$ cat src/rtl/fetch_ctrl.sv
// Instruction fetch sequencer: owns the PC, runs the i-mem request/ready
// handshake and keeps up to two fetched instructions queued ahead of ID.
module fetch_ctrl #(
  parameter logic [31:0] RESET_PC = 32'h0000_0000
) (
  input  logic        clk,
  input  logic        rst,
  input  logic        id_stall_i,
  input  logic        redirect_i,
  input  logic [31:0] redirect_pc_i,
  output logic        i_mem_req_o,
  output logic [31:0] i_mem_addr_o,
  input  logic        i_mem_ready_i,
  input  logic [31:0] i_mem_rdata_i,
  output logic        if_id_valid_o,
  output logic [31:0] if_id_instr_o,
  output logic [31:0] if_id_pc_o,
  output logic [31:0] if_id_pc_plus_4_o
);

  localparam int unsigned XLEN = 32;
  localparam int unsigned CNTW = 2;

  typedef enum logic [1:0] {RUN, REQ, DROP} state_t;

  typedef struct packed {
    logic [XLEN-1:0] pc;
    logic [XLEN-1:0] pc4;
    logic [XLEN-1:0] instr;
  } entry_t;

  localparam entry_t ENTRY_RST = '{pc: '0, pc4: XLEN'(4), instr: '0};

  state_t          state_q;
  logic [XLEN-1:0] pc_q;
  logic [CNTW-1:0] count_q;
  entry_t          head_q;
  entry_t          tail_q;

  logic            pop;
  logic            push;
  logic            space;
  logic [CNTW-1:0] count_after_pop;
  logic [XLEN-1:0] target;
  logic [XLEN-1:0] pc_inc;
  entry_t          new_entry;

  assign pop             = if_id_valid_o & ~id_stall_i;
  assign push            = (state_q == REQ) & i_mem_ready_i & ~redirect_i;
  assign count_after_pop = count_q - CNTW'(pop);
  assign space           = count_after_pop < CNTW'(2);
  assign target          = redirect_pc_i & ~XLEN'(3);
  assign pc_inc          = pc_q + XLEN'(4);
  assign new_entry       = '{pc: pc_q, pc4: pc_inc, instr: i_mem_rdata_i};

  assign if_id_instr_o     = head_q.instr;
  assign if_id_pc_o        = head_q.pc;
  assign if_id_pc_plus_4_o = head_q.pc4;

  // Two-entry in-order buffer; head_q feeds ID directly.
  always_ff @(posedge clk) begin
    if (rst) begin
      count_q       <= '0;
      if_id_valid_o <= 1'b0;
      head_q        <= ENTRY_RST;
      tail_q        <= ENTRY_RST;
    end else if (redirect_i) begin
      count_q       <= '0;
      if_id_valid_o <= 1'b0;
    end else begin
      if (push && count_after_pop == CNTW'(0)) begin
        head_q <= new_entry;
      end else if (pop) begin
        head_q <= tail_q;
      end
      if (push && count_after_pop == CNTW'(1)) begin
        tail_q <= new_entry;
      end
      count_q       <= count_after_pop + CNTW'(push);
      if_id_valid_o <= (count_after_pop != CNTW'(0)) | push;
    end
  end

  // Fetch FSM; the address register only moves once the current request is accepted.
  always_ff @(posedge clk) begin
    if (rst) begin
      state_q      <= RUN;
      pc_q         <= RESET_PC;
      i_mem_req_o  <= 1'b0;
      i_mem_addr_o <= RESET_PC;
    end else begin
      case (state_q)
        RUN: begin
          if (redirect_i) begin
            pc_q         <= target;
            state_q      <= REQ;
            i_mem_req_o  <= 1'b1;
            i_mem_addr_o <= target;
          end else if (space) begin
            state_q      <= REQ;
            i_mem_req_o  <= 1'b1;
            i_mem_addr_o <= pc_q;
          end
        end
        REQ: begin
          if (i_mem_ready_i) begin
            if (redirect_i) begin
              pc_q         <= target;
              i_mem_addr_o <= target;
            end else begin
              pc_q         <= pc_inc;
              i_mem_addr_o <= pc_inc;
              if (count_after_pop != CNTW'(0)) begin
                state_q     <= RUN;
                i_mem_req_o <= 1'b0;
              end
            end
          end else if (redirect_i) begin
            pc_q    <= target;
            state_q <= DROP;
          end
        end
        DROP: begin
          if (redirect_i) begin
            pc_q <= target;
          end
          if (i_mem_ready_i) begin
            state_q      <= REQ;
            i_mem_addr_o <= redirect_i ? target : pc_q;
          end
        end
        default: begin
          state_q     <= RUN;
          i_mem_req_o <= 1'b0;
        end
      endcase
    end
  end

endmodule

$ cat config.mk
export PLATFORM = ihp-sg13g2
export DESIGN_NAME = fetch_ctrl
export DESIGN_NICKNAME = d
export VERILOG_FILES = /design/src/rtl/fetch_ctrl.sv
export SDC_FILE = /design/constraint.sdc
export NUM_CORES = 1
export LEC_CHECK = 0
export BUFFER_PORTS_ARGS = -buffer_cell sg13g2_buf_4
export CAP_MARGIN = 10
export CELL_PAD_IN_SITES_DETAIL_PLACEMENT = 1
export CELL_PAD_IN_SITES_GLOBAL_PLACEMENT = 2
export CORE_AREA = 35 35 280 344
export DETAILED_ROUTE_END_ITERATION = 6
export DIE_AREA = 0 0 315 379
export GPL_TIMING_DRIVEN = 0
export PLACE_DENSITY_LB_ADDON = 0.3
export SYNTH_ARGS = -nofsm -noshare
export SYNTH_HDL_FRONTEND = slang
export SYNTH_SLANG_ARGS = --single-unit
$ cat constraint.sdc
create_clock -name clk -period 1.83 [get_ports clk]
set_clock_uncertainty 0.2 [all_clocks]
set_input_delay 0.549 -clock clk [delete_from_list [all_inputs] [get_ports clk]]
set_output_delay 0.549 -clock clk [all_outputs]
set_load 0.05 [all_outputs]
Yosys cells after proc, flatten, opt, wreduce, memory -nomap -nowiden. Index checks and enable logic that the tools add are counted.

Add/subtract/negate cells: 3. Bitwise logic cells: 7. Equal/unequal tests: 11. Reductions and logical operators: 15. Multiplexer cells: 25. Magnitude comparators: 1.

Operators with widths (count): 2-to-1 mux 32 bit (7); 2-to-1 mux 96 bit (2); case mux 32 bit (3 select lines) (1); case mux 32 bit (2 select lines) (1); adder 32 x 3 -> 32 bit, second input constant (1); 2-to-1 mux 2 bit (7); AND reduction 5 bit (2); inequality test 3 bit, second input constant (3); inequality test 2 bit, second input constant (3); case mux 2 bit (3 select lines) (1); nonzero test 2 bit (3); 2-to-1 mux 1 bit (5); == test 2 x 1 -> 1 bit, second input constant (2); logical NOT 2 bit (2); AND reduction 2 bit (2); AND reduction 4 bit (1); OR reduction 2 bit (2); bitwise AND 1 bit (3); inequality test 3 x 2 -> 1 bit, second input constant (1); NOT 1 bit (3); case mux 1 bit (3 select lines) (1); nonzero test 3 bit (1); adder 2 x 1 -> 2 bit (1); == test 2 bit, second input constant (1); other kinds (5) (6).

Bits in registers: 262. Word-level logic and storage cells: 74. Output and inout port bits: 130. Input port bits: 69.

Longest topological paths before layout. Gate-level depths: netlist of the first run.

Depth in word-level cells: 8. Mapped depth: 10. Mapped depth without buffers: 6.

Least setup slack after synthesis of the first run. Ideal clock, no wire load.

Kind: in2reg. Start: in redirect_i. End: reg head_q (netlist bit if_id_pc_plus_4_o[16]). Stages: 10. Setup slack: -11 ps. Required time: 1506 ps. Arrival time: 1518 ps. Library setup time: 124 ps. Buffers on the path: 4. Cell sequence: buf_1 -> nor2b_1 -> nand2_1 -> buf_1 -> nor3_1 -> buf_1 -> buf_1 -> a21oi_1 -> a21oi_1 -> nor2_1.

Word-level cells in the longest chain between the ends: 5. Elaborated cells between the ends (all ways): 6. Classes of those cells: mux (1); bitwise (2); reduce/logical (3).

RTL lines: from (decl) (RTL line 9) `input logic redirect_i,`; NOT 1 bit (no line) (*); bitwise AND 1 bit (RTL line 49) `assign push = (state_q == REQ) & i_mem_ready_i & ~redirect_i;`; logical AND 1 bit (RTL line 71) `if (push && count_after_pop == CNTW'(0)) begin`; nonzero test 2 bit (no line); AND reduction 2 bit (no line); to (signal assigned) (RTL line 72) `head_q <= new_entry;`; to (signal assigned) (RTL line 74) `head_q <= tail_q;`; to (decl) (RTL line 37) `entry_t head_q;`.

Every way passes the cells marked *; elsewhere a longest branch is shown, timed or not. A chain may end at the register's enable or synchronous reset.

Worst setup path in the final report of the first run.
Start: in id_stall_i. End: reg i_mem_addr_o[26].

Word-level cells in the longest chain between the ends: 6.

RTL lines: from (decl) (RTL line 8) `input logic id_stall_i,`; NOT 1 bit (RTL line 48) `assign pop = if_id_valid_o & ~id_stall_i;`; bitwise AND 1 bit (RTL line 48); subtractor 2 x 1 -> 2 bit (RTL line 50) `assign count_after_pop = count_q - CNTW'(pop);`; less-than comparator 2 bit (RTL line 51) `assign space = count_after_pop < CNTW'(2);`; inequality test 3 bit (no line); AND reduction 4 bit (no line); to (signal assigned) (RTL line 98) `i_mem_addr_o <= target;`; to (signal assigned) (RTL line 102) `i_mem_addr_o <= pc_q;`; to (signal assigned) (RTL line 109) `i_mem_addr_o <= target;`; to (decl) (RTL line 12) `output logic [31:0] i_mem_addr_o,`.

Every way passes these cells.

==> results of run 1 <==
==> cell usage in the layout, fill, tap and decap left out, types with 2 or more instances in the layout <==
master / Yosys / routed
nor4_2: 5 / 12
and2_1: 14 / 11
dfrbpq_1: 258 / 251
buf_2: 24 / 97
nand4_1: 13 / 13
inv_1: 22 / 19
nor3_1: 107 / 94
dfrbpq_2: 0 / 7
o21ai_1: 120 / 120
xnor2_1: 34 / 34
and3_1: 5 / 4
or4_1: 2 / 2
nor2b_2: 0 / 3
a21oi_1: 147 / 135
buf_4: 9 / 240
buf_16: 0 / 55
or2_1: 8 / 7
tiehi: 1 / 258
and2_2: 0 / 3
a221oi_1: 90 / 90
nor2b_1: 76 / 73
nand2_1: 231 / 224
a21o_1: 10 / 9
nor3_2: 1 / 14
a22oi_1: 2 / 2
buf_1: 144 / 237
nor2_2: 0 / 17
buf_8: 4 / 57
nand3_1: 35 / 35
nand2_2: 0 / 7
inv_2: 0 / 3
a21oi_2: 0 / 12
nand2b_1: 29 / 28
mux2_1: 16 / 16
nand3b_1: 3 / 3
xor2_1: 13 / 13
nor2_1: 208 / 191
nor4_1: 9 / 2
==> where the power goes <==
part	total (W)	switching, W	internal (W)
sequential	0.00804	0.0000984	0.00794
clock	0.00594	0.00197	0.00397
combinational	0.00201	0.00125	0.000751
==> cell families (layout without fill, tap and decap cells) <==
kind of cell,after synthesis,after routing
buffers and inverters,203,708
other,1,258
and+or+nand+nor,748,748
muxes,16,16
DFF,258,258
AOI/OAI and AO/OA,369,369
xor gates and xnor gates,47,47
==> layer usage <==
layer   share of wire [%]  GRT usage, %  wire length (um)  vias up
Metal3                 44         15.37             40330      559
Metal4                6.0        0.6086              5517       12
Metal2                 50         23.60             46440     7019
Metal1                  -             -                 -     7108
Metal5               0.15             0               135        -
==> synthesized netlist by cell type, drive strengths merged <==
cell | count | area [um^2]
nor4 | 14 | 206.8
a22oi | 2 | 21.70
a21oi | 147 | 1334
nor2b | 76 | 689.5
a21o | 10 | 127.0
nor2 | 208 | 1510
nand3b | 3 | 38.10
a221oi | 90 | 1306
nand2b | 29 | 263.1
or3 | 1 | 12.70
xnor2 | 34 | 493.5
dfrbpq | 258 | 12640
mux2 | 16 | 290.3
nand4 | 13 | 141.5
and2 | 14 | 127.0
nand2 | 231 | 1677
nand3 | 35 | 317.5
and3 | 5 | 63.50
xor2 | 13 | 188.7
o21ai | 120 | 1089
inv | 22 | 119.8
nor3 | 108 | 987.0
buf | 181 | 1488
and4 | 1 | 14.52
or2 | 8 | 72.58
tiehi | 1 | 7.258
or4 | 2 | 29.03
==> area by class of cell <==
| cell class | count | area (um^2) | area share, % |
|---|---|---|---|
| buffer | 167 | 1696 | 4.723 |
| clock buffer | 50 | 2268 | 6.314 |
| inverter | 22 | 125.2 | 0.3485 |
| multi-input combinational | 1180 | 11350 | 31.59 |
| sequential | 258 | 12650 | 35.22 |
| tie | 258 | 1872 | 5.213 |
| timing repair buffer | 469 | 5958 | 16.59 |
==> state kept, by name, summed over array words and instances, names as in the netlist <==
name	count
tail_q	94
count_q	2
if_id_pc_o	32
pc_q	32
state_q	2
if_id_instr_o	32
i_mem_req_o	1
i_mem_addr_o	32
if_id_valid_o	1
if_id_pc_plus_4_o	30
==> final timing paths <==
kind | from | endpoint | slack, ns | cells after the start
max | id_stall_i | i_mem_addr_o[26] | -0.11 | 12
min reg2reg | i_mem_addr_o[29] | i_mem_addr_o[29] | 0.09 | 2
max reg2reg | pc_q[14] | i_mem_addr_o[28] | -0.08 | 11
min | i_mem_addr_o[29] | i_mem_addr_o[29] | 0.09 | 2
==> worst reg2reg max path, stage delays in order, from the launching register on <==
cell      delay, ns
dfrbpq_1       0.19
buf_8          0.08
buf_16         0.06
nand4_1        0.14
or2_1          0.19
buf_8          0.11
buf_1          0.09
nor4_2         0.16
buf_2          0.14
nand3_1        0.11
xor2_1         0.13
a221oi_1       0.16
==> what timing repair did <==
action / 4_1_cts / 5_1_grt
setup buffers: 86 / 53
gates resized for setup: 235 / 145
hold endpoints to repair: 0 / 0
setup endpoints to repair: 254 / 239
pin swaps: 60 / 65
==> metrics by stage <==
stage,utilization (%),hold WS (ns),TNS [ns]
finish,47.92,0.09121,-1.477
detailed placement,41.35,0.07963,-204.80
floorplan,-,0.07647,-0.1201
global placement,39.94,0.08099,-132.22
CTS,46.60,0.09647,-1.698
global route,47.92,0.1119,-3.957
==> out/qor.csv, run 1 <==
metric,value,unit
"FF+latch count, synth",258,
Antenna Nets Post-Route,0,
Inst Count DP,2238,
Final Power,0.01599,W
synthesis-to-finish area growth,42.24,%
Routability Congestion,0.5344,
die height,379,um
Ys Warns,1,
"delay-heaviest family, CP",buffers and inverters,
Pre-antenna DRT Iters,5,
status,"complete, but fails checks",
clock latency on the worst-skew pair,0.28,ns
sequential element share of the synthesized area,50.05,%
vias in the first global route,14786,
Synth Instances,1642,
WL final,92.42,mm
synthesized cell area,25250,um^2
XOR/XNOR share of the synthesized area,2.702,%
fillers,5200,
mux contribution to synthesized area,1.150,%
ant diodes,0,
Yosys cell types,32,
leakage,2460,nW
max cap viols,0,
Critical Path Sink Type,register,
"Data required, critical path",1.78,ns
"Worst Setup Slack, final",-0.1118,ns
Initial Utilization,33.69,%
I/O pin count,199,
Slew Limit Headroom,84.27,%
All-Layer GR Usage,9.686,%
CTS tree,done,
Max H-tree Level,3,
crit path cell chain,"buf_4, nor2b_2, buf_2, nand2_2, a221oi_1, buf_2, buf_2, buf_2, nor2_2, buf_2, buf_8, a21o_1",
violated checks,negative setup slack,
"Design Area, Final",35920,um^2
Avg WL per Cell,38.45,um
FP Rows,81,
Period minus WS final,1.942,ns
arrival time at the worst endpoint,1.90,ns
setup violation total in the final timing report,34,
main combinational cell family by area after synthesis,simple AND/OR/NAND/NOR gates,
Placed Area,30990,um^2
CP max FO,8,
Vias/cell,6.114,
Max Clk Rate,0.5150,GHz
Die Area,119400,um^2
initial antenna violation count,0,
Core Footprint,74950,um^2
type of the most critical hold path,register to register,
RSZ-0062 raised after global routing,yes,
CTS Sinks,258,
Num CTS Buffers,42,
critical path's most frequent cell,buf_2,
compound-cell area share of the yosys netlist,15.35,%
largest net degree at the start of global routing,9,
simple-gate area share of the yosys netlist,24.35,%
Startpoint Class,input port,
DR DRC count,0,
crit share post-route,106.1,%
GRT overflow,0,
final slew viol count,0,
"Buf+Inv Stages, Crit Path",7,
Via Count,14698,
pwr dens,445.2,nW/um^2
PortBufs,194,
pins over their fanout limit,0,
max incr delay on CP,0.29,ns
Clock Tree Root,buf_16,
CTS Hold Bufs,0,
fin cells,2404,
# Taps,0,
dpl hpwl,73.49,mm
CTS Buffer Depth,3,
critical path class,input port to register,
fraction of layout cells with a size suffix above 1,22.09,%
global-route wire length before repair,126.3,mm
"Reg clk slew, reported paths",0.02,ns
Final Hold Fails,0,
pre-CTS WS,-1.068,ns
Iter 0 DRT Violations,967,
DIE WIDTH,315,um
slowest CP cell,a221oi_1,
Slew @ Worst Pin,0.3945,ns
Synth Area per Inst,15.38,um^2
VDD IR-drop max,9203,uV
Post-layout nets,2467,
No activity file was read; power rests on OpenSTA's default activity.
==> inputs of run 2 (changes only) <==
--- a/config.mk
+++ b/config.mk
@@ -5,13 +5,15 @@
 export SDC_FILE = /design/constraint.sdc
 export NUM_CORES = 1
 export LEC_CHECK = 0
+export ABC_AREA = 1
 export BUFFER_PORTS_ARGS = -buffer_cell sg13g2_buf_4
 export CAP_MARGIN = 10
 export CELL_PAD_IN_SITES_DETAIL_PLACEMENT = 1
 export CELL_PAD_IN_SITES_GLOBAL_PLACEMENT = 2
-export CORE_AREA = 35 35 280 344
+export CORE_AREA = 35 35 274 336
+export CTS_CLUSTER_SIZE = 5
 export DETAILED_ROUTE_END_ITERATION = 6
-export DIE_AREA = 0 0 315 379
+export DIE_AREA = 0 0 309 371
 export GPL_TIMING_DRIVEN = 0
 export PLACE_DENSITY_LB_ADDON = 0.3
 export SYNTH_ARGS = -nofsm -noshare
==> out/qor.csv, run 2 <==
metric,value,unit,change
FF-to-FF setup slack,-0.74,ns,-0.66 ns
WL final,89.15,mm,-3.5%
DIE WIDTH,309,um,-1.9%
Initial Utilization,34.09,%,+0.39 points
CTS Sinks,258,,unchanged
most common cell in the synthesized netlist,a21oi_1,,
highest-count cells in the layout ignoring fill and taps,"tiehi, dfrbpq_1, buf_4",,
status,"complete, but fails checks",,
final hold slack,0.08878,ns,-0.002425 ns
"Design Area, Final",38140,um^2,+6.2%
Routability Congestion,0.5434,,+1.7%
"Data required, critical path",1.77,ns,about the same
GRT Metal3 Usage,15.37,%,about the same
sequential element share of the synthesized area,52.72,%,+2.7 points
Clock Tree Root,buf_16,,
top_reg_cell synth,dfrbpq_1,,
pwr dens,560.0,nW/um^2,+26%
post-synth top area share,52.72,%,+2.7 points
top cell type by total area after synthesis,dfrbpq_1,,
ant diodes,0,,unchanged
setup violation total in the final timing report,204,,+500%
Hold Crit Depth,2,,unchanged
arrival time at the worst endpoint,2.51,ns,+0.61 ns
Antenna Nets Post-Route,0,,unchanged
pins over their fanout limit,0,,unchanged
Placed Area,29660,um^2,-4.3%
Ys Warns,1,,unchanged
global-route wire length before repair,118.1,mm,-6.5%
Pre-antenna DRT Iters,4,,-1
critical path class,register to register,,
# Taps,0,,unchanged
All-Layer GR Usage,9.345,%,-0.34 points
Area contributors post-synth,"dfrbpq_1, a21oi_1, o21ai_1",,
RSZ-0062 raised after global routing,yes,,
crit share post-route,140.4,%,+34 points
Worst Reg2Reg Path Length in Cells,17,,+6
CTS tree,done,,
Slew Limit Headroom,85.53,%,+1.3 points
DR DRC count,0,,unchanged
Die Area,114600,um^2,-4.0%
Max Clk Rate,0.3893,GHz,-24%
Post-layout nets,2453,,-0.57%
"FF+latch count, synth",258,,unchanged
Metal2 usage,21.78,%,-1.8 points
gr busiest metal,Metal2,,
violated checks,negative setup slack,,
synthesis-to-finish area growth,59.10,%,
Startpoint Class,register,,
PortBufs,195,,+0.52%
Synth Instances,1600,,-2.6%
fraction of layout cells with a size suffix above 1,30.16,%,+8.1 points
Synth Area per Inst,14.98,um^2,-2.6%
synthesized cell area,23980,um^2,-5.1%
Core Footprint,70340,um^2,-6.2%
Avg WL per Cell,37.35,um,-2.9%
CTS Buffer Depth,3,,unchanged
Vias/cell,5.888,,-3.7%
RR Startpoint,pc_q[5],,
"commonest non-fill, non-tap cell in the layout",tiehi,,
Max H-tree Level,3,,unchanged
FP Rows,78,,-3.7%
fillers,4586,,-12%
Metal4 Resource Use GR,0.8677,%,+0.26 points
vias in the first global route,14317,,-3.2%
dpl hpwl,67.26,mm,-8.5%
Final Hold Fails,0,,unchanged
area of the multi-input gates,10050,um^2,-11%
max cap viols,0,,unchanged
type of the most critical hold path,register to register,,
most flop-heavy register,tail_q,,
VDD IR-drop max,15610,uV,+70%
die height,371,um,-2.1%
clock latency on the worst-skew pair,0.28,ns,about the same
Register Area,12650,um^2,about the same
max reg flops,94,,unchanged
"Reg clk slew, reported paths",0.02,ns,about the same
initial antenna violation count,0,,unchanged
Period minus WS final,2.569,ns,+0.6272 ns
Iter 0 DRT Violations,830,,-14%
final slew viol count,0,,unchanged
Min-Delay Endpoint,tail_q[0],,
Via Count,14054,,-4.4%
Num CTS Buffers,61,,+45%
hold wc startpoint,tail_q[0],,
largest net degree at the start of global routing,11,,+2
Synth top cells by count,"a21oi_1, dfrbpq_1, nor2_1",,
I/O pin count,199,,unchanged
Slew @ Worst Pin,0.3628,ns,-0.03170 ns
Critical Path Sink Type,register,,
GRT overflow,0,,unchanged
leakage,2114,nW,-14%
"Worst Setup Slack, final",-0.7390,ns,-0.6272 ns
FF-to-FF End,i_mem_addr_o[31],,
Yosys cell types,29,,-9.4%
CP max FO,4,,-4
[run 2: cell types whose count changed after synthesis, sizes merged, moves of 41 or more]
cell / change
inv: +167
a21oi: +121
nand2: -94
nor3: -93
o21ai: +45
buf: -41
[run 2: power by group]
part           switching (W)  internal, W
clock network        0.00217      0.00515
logic                0.00311      0.00220
registers           0.000258      0.00848
total                0.00553       0.0158
[run 2: kinds of logic (layout without fill, tap and decap cells)]
| logic type | count (synthesis) | after routing | share of synthesized area [%] |
|---|---|---|---|
| AO/OA/AOI/OAI | 539 | 539 | 22.40 |
| XOR/XNOR | 23 | 23 | 1.393 |
| buffers and inverters | 329 | 859 | 8.756 |
| flip-flops | 258 | 258 | 52.72 |
| other | 1 | 258 | 0.03027 |
| AND/OR/NAND/NOR | 450 | 450 | 14.70 |
[run 2: worst max-delay path by stage]
stage	end	cells after the start	slack [ns]	startpoint
floorplan	pc_q[30]	15	-0.49	pc_q[2]
global placement	i_mem_addr_o[31]	15	-1.20	pc_q[2]
detailed placement	if_id_pc_plus_4_o[19]	19	-1.35	state_q[0]
CTS	i_mem_addr_o[31]	17	-0.72	pc_q[2]
global route	i_mem_addr_o[26]	18	-0.89	pc_q[2]
finish	i_mem_addr_o[31]	17	-0.74	pc_q[5]
[run 2: repair_timing]
action,in CTS,in global routing
pin swaps,48,154
setup buffers,151,92
resized for setup,235,433
hold buffers,0,0
endpoints found under the setup margin,256,252
endpoints found under the hold margin,0,0
[run 2: critical path, cell delays in order, from the launching register on]
cell and delay (ns):
dfrbpq_2 0.24, inv_4 0.07, nor3_2 0.11, buf_2 0.10
nand4_1 0.15, nor3_2 0.12, nand4_1 0.11, buf_4 0.11
nor3_2 0.14, buf_2 0.12, nand2_2 0.07, nor3_2 0.11
nand3_1 0.19, xnor2_1 0.20, a21oi_2 0.12, nand2_1 0.07
nand3_1 0.12, o21ai_1 0.07
[run 2: final cells by class]
type / instances / area share [%]
clock buffer: 65 / 7.730
clock inverter: 1 / 0.01903
inverter: 189 / 3.087
buffer: 135 / 5.546
timing repair buffer: 469 / 19.19
sequential: 258 / 33.16
tie: 258 / 4.909
multi-input combinational: 1012 / 26.36
[run 2: layer usage]
metal	wire length, um	up-vias
Metal5	6	-
Metal4	5638	4
Metal3	39310	468
Metal2	44190	6666
Metal1	-	6916
[run 2: stage by stage]
| step | utilization, % | std cells | setup TNS (ns) | worst slack [ns] | total power [W] |
|---|---|---|---|---|---|
| after floorplan | - | 1857 | -17.50 | -0.4903 | 0.01098 |
| after global placement | 40.95 | 2052 | -169.96 | -1.195 | 0.01245 |
| after detailed placement | 42.17 | 2171 | -257.44 | -1.354 | 0.01272 |
| after CTS | 49.45 | 2372 | -57.80 | -0.7199 | 0.02048 |
| after global routing | 54.23 | 2387 | -65.14 | -0.8934 | 0.02205 |
| final | 54.23 | 2387 | -51.07 | -0.7390 | 0.02136 |
